[src/rtl/seq_multiplier.sv]
// seq_multiplier: iterative shift-add multiplier, one partial product per clock.
//
// A request is accepted in IDLE when start is high. The operands and the mode
// are captured, WIDTH shift-add steps run in CALC, and FINISH writes the result.
// Start-to-done latency is always WIDTH+1 edges. A start that arrives while the
// block is busy is dropped.
//
// Ports
//   clk         system clock, rising edge
//   reset       synchronous active-high reset
//   start       request a multiply (accepted only in IDLE)
//   signed_mode 0 = unsigned operands, 1 = two's-complement operands
//   a, b        multiplicand / multiplier, WIDTH bits
//   busy        high while an operation is in progress
//   done        one-cycle pulse when product has been updated
//   product     2*WIDTH-bit result, held until the next completion
module seq_multiplier #(
  parameter int unsigned WIDTH = 4
) (
  input  logic               clk,
  input  logic               reset,
  input  logic               start,
  input  logic               signed_mode,
  input  logic [WIDTH-1:0]   a,
  input  logic [WIDTH-1:0]   b,
  output logic               busy,
  output logic               done,
  output logic [2*WIDTH-1:0] product
);

  localparam int unsigned PW = 2 * WIDTH;
  localparam int unsigned CW = (WIDTH > 2) ? $clog2(WIDTH) : 1;

  typedef enum logic [1:0] {
    IDLE   = 2'd0,
    CALC   = 2'd1,
    FINISH = 2'd2
  } state_t;

  state_t          state;
  state_t          state_next;

  logic [PW-1:0]    acc;
  logic [PW-1:0]    mcand;
  logic [WIDTH-1:0] mplier;
  logic [CW-1:0]    cnt;
  logic             neg_result;

  logic             capture_c;
  logic             step_c;
  logic             finish_c;
  logic             last_step_c;

  // Magnitude of a WIDTH-bit operand; the most negative value maps to
  // 2^(WIDTH-1), which still fits in WIDTH unsigned bits.
  function automatic logic [WIDTH-1:0] magnitude(input logic [WIDTH-1:0] v,
                                                 input logic             neg);
    return neg ? (~v + WIDTH'(1)) : v;
  endfunction

  assign last_step_c = (cnt == CW'(WIDTH - 1));

  // State register
  always_ff @(posedge clk) begin
    if (reset) begin
      state <= IDLE;
    end else begin
      state <= state_next;
    end
  end

  // Next-state logic
  always_comb begin
    state_next = state;
    case (state)
      IDLE:    if (start) state_next = CALC;
      CALC:    if (last_step_c) state_next = FINISH;
      FINISH:  state_next = IDLE;
      default: state_next = IDLE;
    endcase
  end

  // Datapath control strobes decoded from the current state
  always_comb begin
    capture_c = 1'b0;
    step_c    = 1'b0;
    finish_c  = 1'b0;
    case (state)
      IDLE:    capture_c = start;
      CALC:    step_c    = 1'b1;
      FINISH:  finish_c  = 1'b1;
      default: ;
    endcase
  end

  // Datapath and registered outputs
  always_ff @(posedge clk) begin
    if (reset) begin
      acc        <= '0;
      mcand      <= '0;
      mplier     <= '0;
      cnt        <= '0;
      neg_result <= 1'b0;
      busy       <= 1'b0;
      done       <= 1'b0;
      product    <= '0;
    end else begin
      busy <= (state_next != IDLE);
      done <= finish_c;

      if (capture_c) begin
        mcand      <= {{WIDTH{1'b0}}, magnitude(a, signed_mode & a[WIDTH-1])};
        mplier     <= magnitude(b, signed_mode & b[WIDTH-1]);
        acc        <= '0;
        cnt        <= '0;
        neg_result <= signed_mode & (a[WIDTH-1] ^ b[WIDTH-1]);
      end

      // One partial product per cycle; multiplier consumed LSB first
      if (step_c) begin
        if (mplier[0]) begin
          acc <= acc + mcand;
        end
        mcand  <= mcand << 1;
        mplier <= mplier >> 1;
        cnt    <= cnt + CW'(1);
      end

      if (finish_c) begin
        product <= neg_result ? (~acc + PW'(1)) : acc;
      end
    end
  end

endmodule

[config.mk]
export PLATFORM = ihp-sg13g2
export DESIGN_NAME = seq_multiplier
export DESIGN_NICKNAME = d
export VERILOG_FILES = /design/src/rtl/seq_multiplier.sv
export SDC_FILE = /design/constraint.sdc
export NUM_CORES = 1
export LEC_CHECK = 0
export ABC_AREA = 0
export BUFFER_PORTS_ARGS = -buffer_cell sg13g2_buf_4
export CORE_UTILIZATION = 53
export DETAILED_ROUTE_END_ITERATION = 16
export PLACE_DENSITY = 0.84
export SETUP_SLACK_MARGIN = 0.5
export SLEW_MARGIN = 5
export SYNTH_ARGS = -nofsm -noshare
export SYNTH_HDL_FRONTEND = slang
export SYNTH_SLANG_ARGS = --single-unit
export TNS_END_PERCENT = 5
[constraint.sdc]
create_clock -name clk -period 1.1 [get_ports clk]
set_clock_uncertainty 0.1 [all_clocks]
set_input_delay 0.22 -clock clk [delete_from_list [all_inputs] [get_ports clk]]
set_output_delay 0.22 -clock clk [all_outputs]
set_load 0.01 [all_outputs]
---- Yosys cells after proc, flatten, opt, wreduce, memory -nomap -nowiden ----
Cells that the tools add are included.
operators by class
  add/subtract/negate cells ............... 5
  eq/ne operators ......................... 3
  muxes and demuxes ....................... 18
  bitwise logic cells ..................... 7
  reduce and logical (&&, ||, !) cells .... 4
operators with widths
  cell                                                                   number
  8-bit two-way mux                                                      6
  4-bit by 1-bit adder with 4-bit output, second input constant          2
  8-bit by 1-bit adder with 8-bit output, second input constant          1
  8-bit adder                                                            1
  2-bit two-way mux                                                      4
  4-bit two-way mux                                                      2
  4-bit inverter                                                         2
  8-bit inverter                                                         1
  3-bit two-way mux                                                      2
  2-bit equality test, second input constant                             2
  2-bit case mux with 2 select lines                                     1
  2-bit nonzero test                                                     2
  1-bit AND                                                              3
  1-bit two-way mux                                                      3
  2-bit by 1-bit adder with 2-bit output, second input constant          1
  2-bit by 1-bit equality test with 1-bit output, second input constant  1
  2-bit logical NOT                                                      1
  2-bit OR reduction                                                     1
  1-bit XOR                                                              1
storage, ports and cells
  bits in registers ....................... 35
  output and inout bits ................... 10
  logic and storage cells ................. 48

---- Longest topological paths before layout ----
Gate-level depths: netlist of the first run.
  depth in word-level cells ............... 5
  depth in mapped cells ................... 7
  mapped depth without buffers ............ 6

---- Least setup slack after synthesis of the first run ----
No wires, ideal clock.
  kind .................................... register to register
  from .................................... register acc[0]
  to ...................................... register product[7]
  arrival time ............................ 0.940 ns
  data required time ...................... 0.874 ns
  slack ................................... -0.066 ns
  stages on the path, launching flop included .. 8
  path buffers ............................ 1
  period minus slack after synthesis ...... 1.166 ns
  path through ............................ dfrbpq_1 -> buf_8 -> or4_2 -> o21ai_1 -> nand2_1 -> xnor2_1 -> nand2_1 -> a21oi_1
on the way
  longest elaborated chain between the ends .. 3
RTL lines
  what                                    line  RTL
  start: declaration                      43    logic [PW-1:0] acc;
  start signal: assignment                122   acc <= acc + mcand;
  8-bit inverter                          130   product <= neg_result ? (~acc + PW'(1)) : acc;
  8-bit by 1-bit adder with 8-bit output  130
  8-bit two-way mux                       130
  end signal: assignment                  130
  end: declaration                        28    output logic [2*WIDTH-1:0] product
No other way between the ends.
A chain may end at the register's enable or synchronous reset.

---- Worst setup path after layout of the first run ----
  from .................................... register acc[3]
  to ...................................... register product[5]
Same word-level chain as after synthesis.

==> out/metrics.cfg, run 1 <==
[timing]
period_share_pct = 116.6
period_minus_slack_ns = 1.282
hold_viol_final = 0
fin_ws_ns = -0.1821
slew_violations = 0
rsz0062_at_grt = yes
final-setup-viol-count = 10
drv_fanout = 0
worst_pin_slew_ns = 0.1968
clock.fmax_mhz = 780.0
slew_headroom_pct = 92.15

[min_path]
hp-class = input port to register

[floorplan]
num_io_pins = 22
die_h_um = 120.1
num_rows = 22
n_tap_cell = 0
initial_core_util_pct = 54.62
core_area_mm2 = 0.007025
die_w_um = 120.1
die_area_mm2 = 0.01442

[worst_setup_path]
crit_path_end_kind = register
crit_type = register to register
worstPathArrival_ns = 1.28
critical_path.max_fanout = 4
cp.required_ns = 1.10
startpoint_type = register

[synthesis]
ys_types = 28
synthCells = 257
synth_area_mm2 = 0.003837
avgSynthCellArea_um2 = 14.93
yosysWarningCount = 1
ys_seq_elements = 35
ys_seq_area_share_pct = 44.69

[finish]
regArea_mm2 = 0.001749
antennaDiodeCount = 0
multiInputGateArea_mm2 = 0.002088
fin_nets = 388
stdcell_count = 379
layout-drive-gt1-share_pct = 30.61
fillers = 293
area_delta_synth_final_pct = 40.38

[power_and_ir_drop]
switching_share_pct = 17.72
switchingPower_mw = 0.4757
pwr-share-seq_pct = 66.4
p_leak_nw = 143.9
clkPwrFrac_pct = 23.2
p_comb_share_pct = 10.4
max-vdd-ir-drop_v = 0.006134
power_density_mw_per_mm2 = 498.3
intPower_mw = 2.209

[clocking]
postCtsHoldBufs = 0
cts-root-buf = buf_4
clk_pin_slew_ns = 0.04
htreeDepth = 3
cts_max_path_buffers = 2
cts_tree = done
numCtsBuffers = 9
clock_sinks = 35
clk_latency_ns = 0.22

[route]
drc_errors = 0
antenna_left = 0
vias_per_cell = 5.897
num_vias = 2235
totalWireLength_mm = 8.414
first_iter_violations = 237
dr.pass1.iters = 4
wl_per_cell_um = 22.20

[global_route]
gr-usage-metal3_pct = 11.06
use_metal4_pct = 0.2995
grt_antenna_before_repair = 0
top_usage_layer = Metal2
grt_pass1_wl_mm = 13.02
grt_overflow = 0
grt_pass1_vias = 2133
grt_max_degree = 9
grt_use_metal2_pct = 22.43
track_usage_pct = 8.080

[run_status]
outcome = finished, violations left
violations = negative setup slack

[placement]
place_ws_ns = -0.1547
dpl.cell_count = 354
port_buffers = 21
place_congestion = 0.5071
dp_hpwl_mm = 6.017

[run]
cap_violations = 0

-- cells in the final DEF, fill, tap and decap left out, drive strengths merged, types with 2 or more instances in the layout --
master / count
a22oi: 10
nand2: 28
and2: 5
nor3: 13
xor2: 4
or3: 2
nand3: 15
nand2b: 4
tiehi: 35
or4: 7
o21ai: 21
dfrbpq: 35
nor2b: 3
inv: 15
buf: 97
nand3b: 6
or2: 2
nor4: 4
a21oi: 24
nor2: 29
a221oi: 5
xnor2: 12
-- area by class of cell --
class / count / share of cell area, %
multi-input cells: 197 / 38.77
flip-flops and latches: 35 / 32.47
repair buffers: 88 / 20.07
tie cells: 35 / 4.715
clock buffers: 9 / 2.425
inverters: 10 / 1.044
clock inverters: 5 / 0.5052
-- through the flow --
| stage | power, mW | cell area [um2] | utilization (%) | setup TNS [ns] | hold slack [ns] |
|---|---|---|---|---|---|
| after floorplan | 1.910 | 4084 | - | -0.3416 | 0.1743 |
| after global placement | 1.995 | 4681 | 66.63 | -0.5501 | 0.1832 |
| after detailed placement | 2.003 | 4681 | 66.63 | -1.009 | 0.1896 |
| after CTS | 2.666 | 5158 | 73.42 | -0.5832 | 0.08244 |
| after global routing | 2.793 | 5387 | 76.68 | -1.906 | 0.07907 |
| final | 2.684 | 5387 | 76.68 | -1.264 | 0.09752 |
-- timing repair --
action,4_1_cts,5_1_grt
setup buffers,8,3
gates resized for setup,54,43
hold endpoints to repair,0,0
endpoints found under the setup margin,45,45
pin swaps,29,32
-- flip-flops by register name, summed over array words and instances (netlist names) --
name,cells
acc,8
mcand,8
product,8
mplier,4
cnt,2
state,2
busy,1
done,1
neg_result,1
-- worst paths after layout --
check	slack, ns	startpoint	to	cells after the start
worst max register to register	-0.18	acc[3]	product[5]	8
worst min register to register	0.21	mplier[2]	mplier[1]	2
worst min-delay path	0.1	a[3]	mcand[3]	3
worst max-delay path	-0.18	acc[3]	product[5]	8
-- cell usage after synthesis, drive strengths merged --
| cell | instances | area (um2) |
|---|---|---|
| o21ai | 21 | 190.5 |
| xnor2 | 12 | 174.2 |
| nand2 | 28 | 203.2 |
| nor3 | 13 | 125.2 |
| nand3b | 6 | 76.20 |
| inv | 10 | 54.43 |
| dfrbpq | 35 | 1715 |
| nor2 | 29 | 210.5 |
| nor4 | 4 | 43.55 |
| and4 | 1 | 14.52 |
| or2 | 2 | 18.14 |
| or4 | 7 | 103.4 |
| tiehi | 1 | 7.258 |
| nor2b | 3 | 27.22 |
| nand3 | 15 | 136.1 |
| a22oi | 10 | 108.5 |
| a21oi | 24 | 217.7 |
| a221oi | 5 | 72.58 |
| nand4 | 1 | 10.89 |
| xor2 | 4 | 58.06 |
| and2 | 5 | 45.36 |
| or3 | 2 | 25.40 |
| buf | 14 | 150.6 |
| nand2b | 4 | 36.29 |
| a21o | 1 | 12.70 |
-- cells by family (layout without fill, tap and decap cells) --
group	count (synthesis)	count (layout)	share of synthesized area [%]
other cells	1	35	0.1891
xor+xnor	16	16	6.053
buf+inv	24	112	5.343
compound gates	61	61	15.69
simple gates	120	120	28.04
flops	35	35	44.69
-- worst max-delay path: stages, from the launching register on --
cell and delay [ns]:
dfrbpq_2 0.20, buf_1 0.09, or4_2 0.24, o21ai_1 0.13
buf_1 0.10, buf_1 0.07, xnor2_1 0.11, nor2_2 0.06
nor3_2 0.07
-- metal layers --
metal   routed length [um]  up-vias
Metal1                   -     1136
Metal2                4629      982
Metal3                3111      117
Metal4                 674        0
Metal5                   0        -
-- power by group through the flow --
stage,logic (mW),registers [mW],clock network (mW)
after floorplan,0.119,1.79,0
after global placement,0.203,1.79,0
after detailed placement,0.210,1.79,0
after CTS,0.244,1.78,0.644
after global routing,0.301,1.78,0.709
final,0.278,1.78,0.623
(Power assumes the default switching activity.)
==> inputs of run 2 (changes only) <==
--- a/config.mk
+++ b/config.mk
@@ -10,7 +10,6 @@
 export CORE_UTILIZATION = 53
 export DETAILED_ROUTE_END_ITERATION = 16
 export PLACE_DENSITY = 0.84
-export SETUP_SLACK_MARGIN = 0.5
 export SLEW_MARGIN = 5
 export SYNTH_ARGS = -nofsm -noshare
 export SYNTH_HDL_FRONTEND = slang
==> out/metrics.cfg, run 2 (synthesis results as in run 1) <==
[global_route]
track_usage_pct = 7.799  ; was 8.080%
grt_overflow = 0  ; unchanged
grt_pass1_vias = 2077  ; was 2133
grt_max_degree = 9  ; unchanged
grt_antenna_before_repair = 0  ; unchanged
grt_pass1_wl_mm = 12.54  ; was 13.02 mm

[worst_setup_path]
slowest_delay_ns = 0.21  ; was 0.24 ns
critical_path.top_delay_family = simple AND/OR/NAND/NOR gates  ; unchanged
timing.critical_path.buf_inv = 3  ; unchanged
critical_path.max_fanout = 5  ; was 4
crit_path_end_kind = register  ; unchanged
crit_type = register to register  ; unchanged
r2r-start = acc[1]  ; was acc[3]
cp.required_ns = 1.10  ; about the same
crit_path_top_delay_cell = dfrbpq_2  ; was or4_2
critPathMostFrequentCell = buf_1  ; unchanged
path_cells = buf_1, or4_2, o21ai_1, buf_1, buf_1, xnor2_1, nor2_2, nor3_2  ; unchanged
worstPathArrival_ns = 1.23  ; was 1.28 ns
startpoint_type = register  ; unchanged
worstSetupStartpoint = acc[1]  ; was acc[3]

[clocking]
clk_pin_slew_ns = 0.04  ; about the same
cts_tree = done  ; unchanged
htreeDepth = 3  ; unchanged
cts_max_path_buffers = 2  ; unchanged
clock_sinks = 35  ; unchanged
postCtsHoldBufs = 0  ; unchanged
numCtsBuffers = 9  ; unchanged
clk_latency_ns = 0.22  ; about the same
cts-root-buf = buf_4  ; unchanged

[placement]
place_area_mm2 = 0.004681  ; unchanged
place_congestion = 0.5071  ; unchanged
port_buffers = 21  ; unchanged
dp_hpwl_mm = 6.017  ; unchanged
place_ws_ns = -0.1547  ; unchanged

[finish]
final_common_cell = buf_1  ; unchanged
reg_top3 = acc: 8 flops, mcand: 8 flops, product: 8 flops  ; unchanged
final_area_mm2 = 0.005030  ; was 0.005387 mm2
area_delta_synth_final_pct = 31.06  ; was 40.38%
layout-drive-gt1-share_pct = 19.10  ; was 30.61%
final_cell_mix = 47 x buf_1, 35 x tiehi, 31 x buf_4  ; was 42 x buf_1, 35 x tiehi, 23 x buf_4
fin_nets = 386  ; was 388
antennaDiodeCount = 0  ; unchanged
fin_util_pct = 71.59  ; was 76.68%

[floorplan]
n_tap_cell = 0  ; unchanged
die_h_um = 120.1  ; unchanged
initial_core_util_pct = 54.62  ; unchanged
num_rows = 22  ; unchanged
die_area_mm2 = 0.01442  ; unchanged
die_w_um = 120.1  ; unchanged
num_io_pins = 22  ; unchanged
core_area_mm2 = 0.007025  ; unchanged

[route]
first_iter_violations = 184  ; was 237
antenna_left = 0  ; unchanged
top_layer = Metal4  ; unchanged
wl_metal4_um = 534  ; was 674 um
totalWireLength_mm = 7.850  ; was 8.414 mm
metal2_length_mm = 4.284  ; was 4.629 mm
route.metal3.wl_mm = 3.032  ; was 3.111 mm
num_vias = 2188  ; was 2235
drc_errors = 0  ; unchanged
dr.pass1.iters = 4  ; unchanged
wl_per_cell_um = 20.82  ; was 22.20 um
vias_per_cell = 5.804  ; was 5.897

[timing]
fin_setup_tns_ns = -0.8359  ; was -1.264 ns
worst_pin_slew_ns = 0.2370  ; was 0.1968 ns
period_minus_slack_ns = 1.232  ; was 1.282 ns
final-setup-viol-count = 10  ; unchanged
slew_headroom_pct = 90.55  ; was 92.15%
slew_violations = 0  ; unchanged
clock.fmax_mhz = 811.5  ; was 780.0 MHz
fin_ws_ns = -0.1322  ; was -0.1821 ns
rsz0062_at_grt = yes  ; unchanged
hold_viol_final = 0  ; unchanged
drv_fanout = 0  ; unchanged
period_share_pct = 112.0  ; was 116.6%

[run_status]
violations = negative setup slack  ; unchanged
outcome = finished, violations left  ; unchanged

[power_and_ir_drop]
p_leak_nw = 150.5  ; was 143.9 nW
max-vdd-ir-drop_v = 0.004008  ; was 0.006134 V
power_density_mw_per_mm2 = 522.0  ; was 498.3 mW/mm2
p_total_mw = 2.625  ; was 2.684 mW

[run]
cap_violations = 0  ; unchanged

[min_path]
min_from = a[3]  ; unchanged
hp-class = input port to register  ; unchanged

run 2: worst paths after layout:
path / end / slack [ns] / cells after the start
worst max-delay path: product[5] / -0.13 / 8
worst min-delay path: mcand[3] / 0.09 / 3
worst max register to register: product[5] / -0.13 / 8
worst min register to register: product[0] / 0.20 / 2
run 2: tightest hold or removal path: cells and delay by family:
| kind | cells | cell delay, ns |
|---|---|---|
| simple gates | 1 | 0.04 |
| compound gates | 1 | 0.05 |
| buf+inv | 1 | 0.07 |
run 2: cell type report:
cell class                      count  area, um2
Inverter                           10      54.43
Tie cell                           35      254.0
Sequential cell                    35       1733
Timing Repair Buffer               86      858.2
Multi-Input combinational cell    197       1972
Clock inverter                      5      27.22
Fill cell                         340       1996
Clock buffer                        9      130.6
run 2: report_power, final:
| group | switching (mW) | internal (mW) |
|---|---|---|
| clock | 0.311 | 0.313 |
| combinational | 0.130 | 0.0931 |
| sequential | 0.0171 | 1.76 |
| total | 0.457 | 2.17 |
run 2: stage by stage:
stage                     hold WS, ns  cells
after detailed placement       0.1896    354
after global routing          0.07572    377
after global placement         0.1832    354
final                         0.09075    377
after CTS                     0.08244    371
after floorplan                0.1743    291
run 2: what timing repair did:
action | CTS | global route
endpoints found under the setup margin | 12 | 21
resized for setup | 13 | 18
setup buffers | 3 | 6
pin swaps | 11 | 22
run 2: per-layer routing:
metal | vias to the layer above | global-route usage (%)
Metal1 | 1133 | -
Metal2 | 955 | 22.16
Metal3 | 100 | 10.42
Metal4 | 0 | 0.09983
Metal5 | - | 0
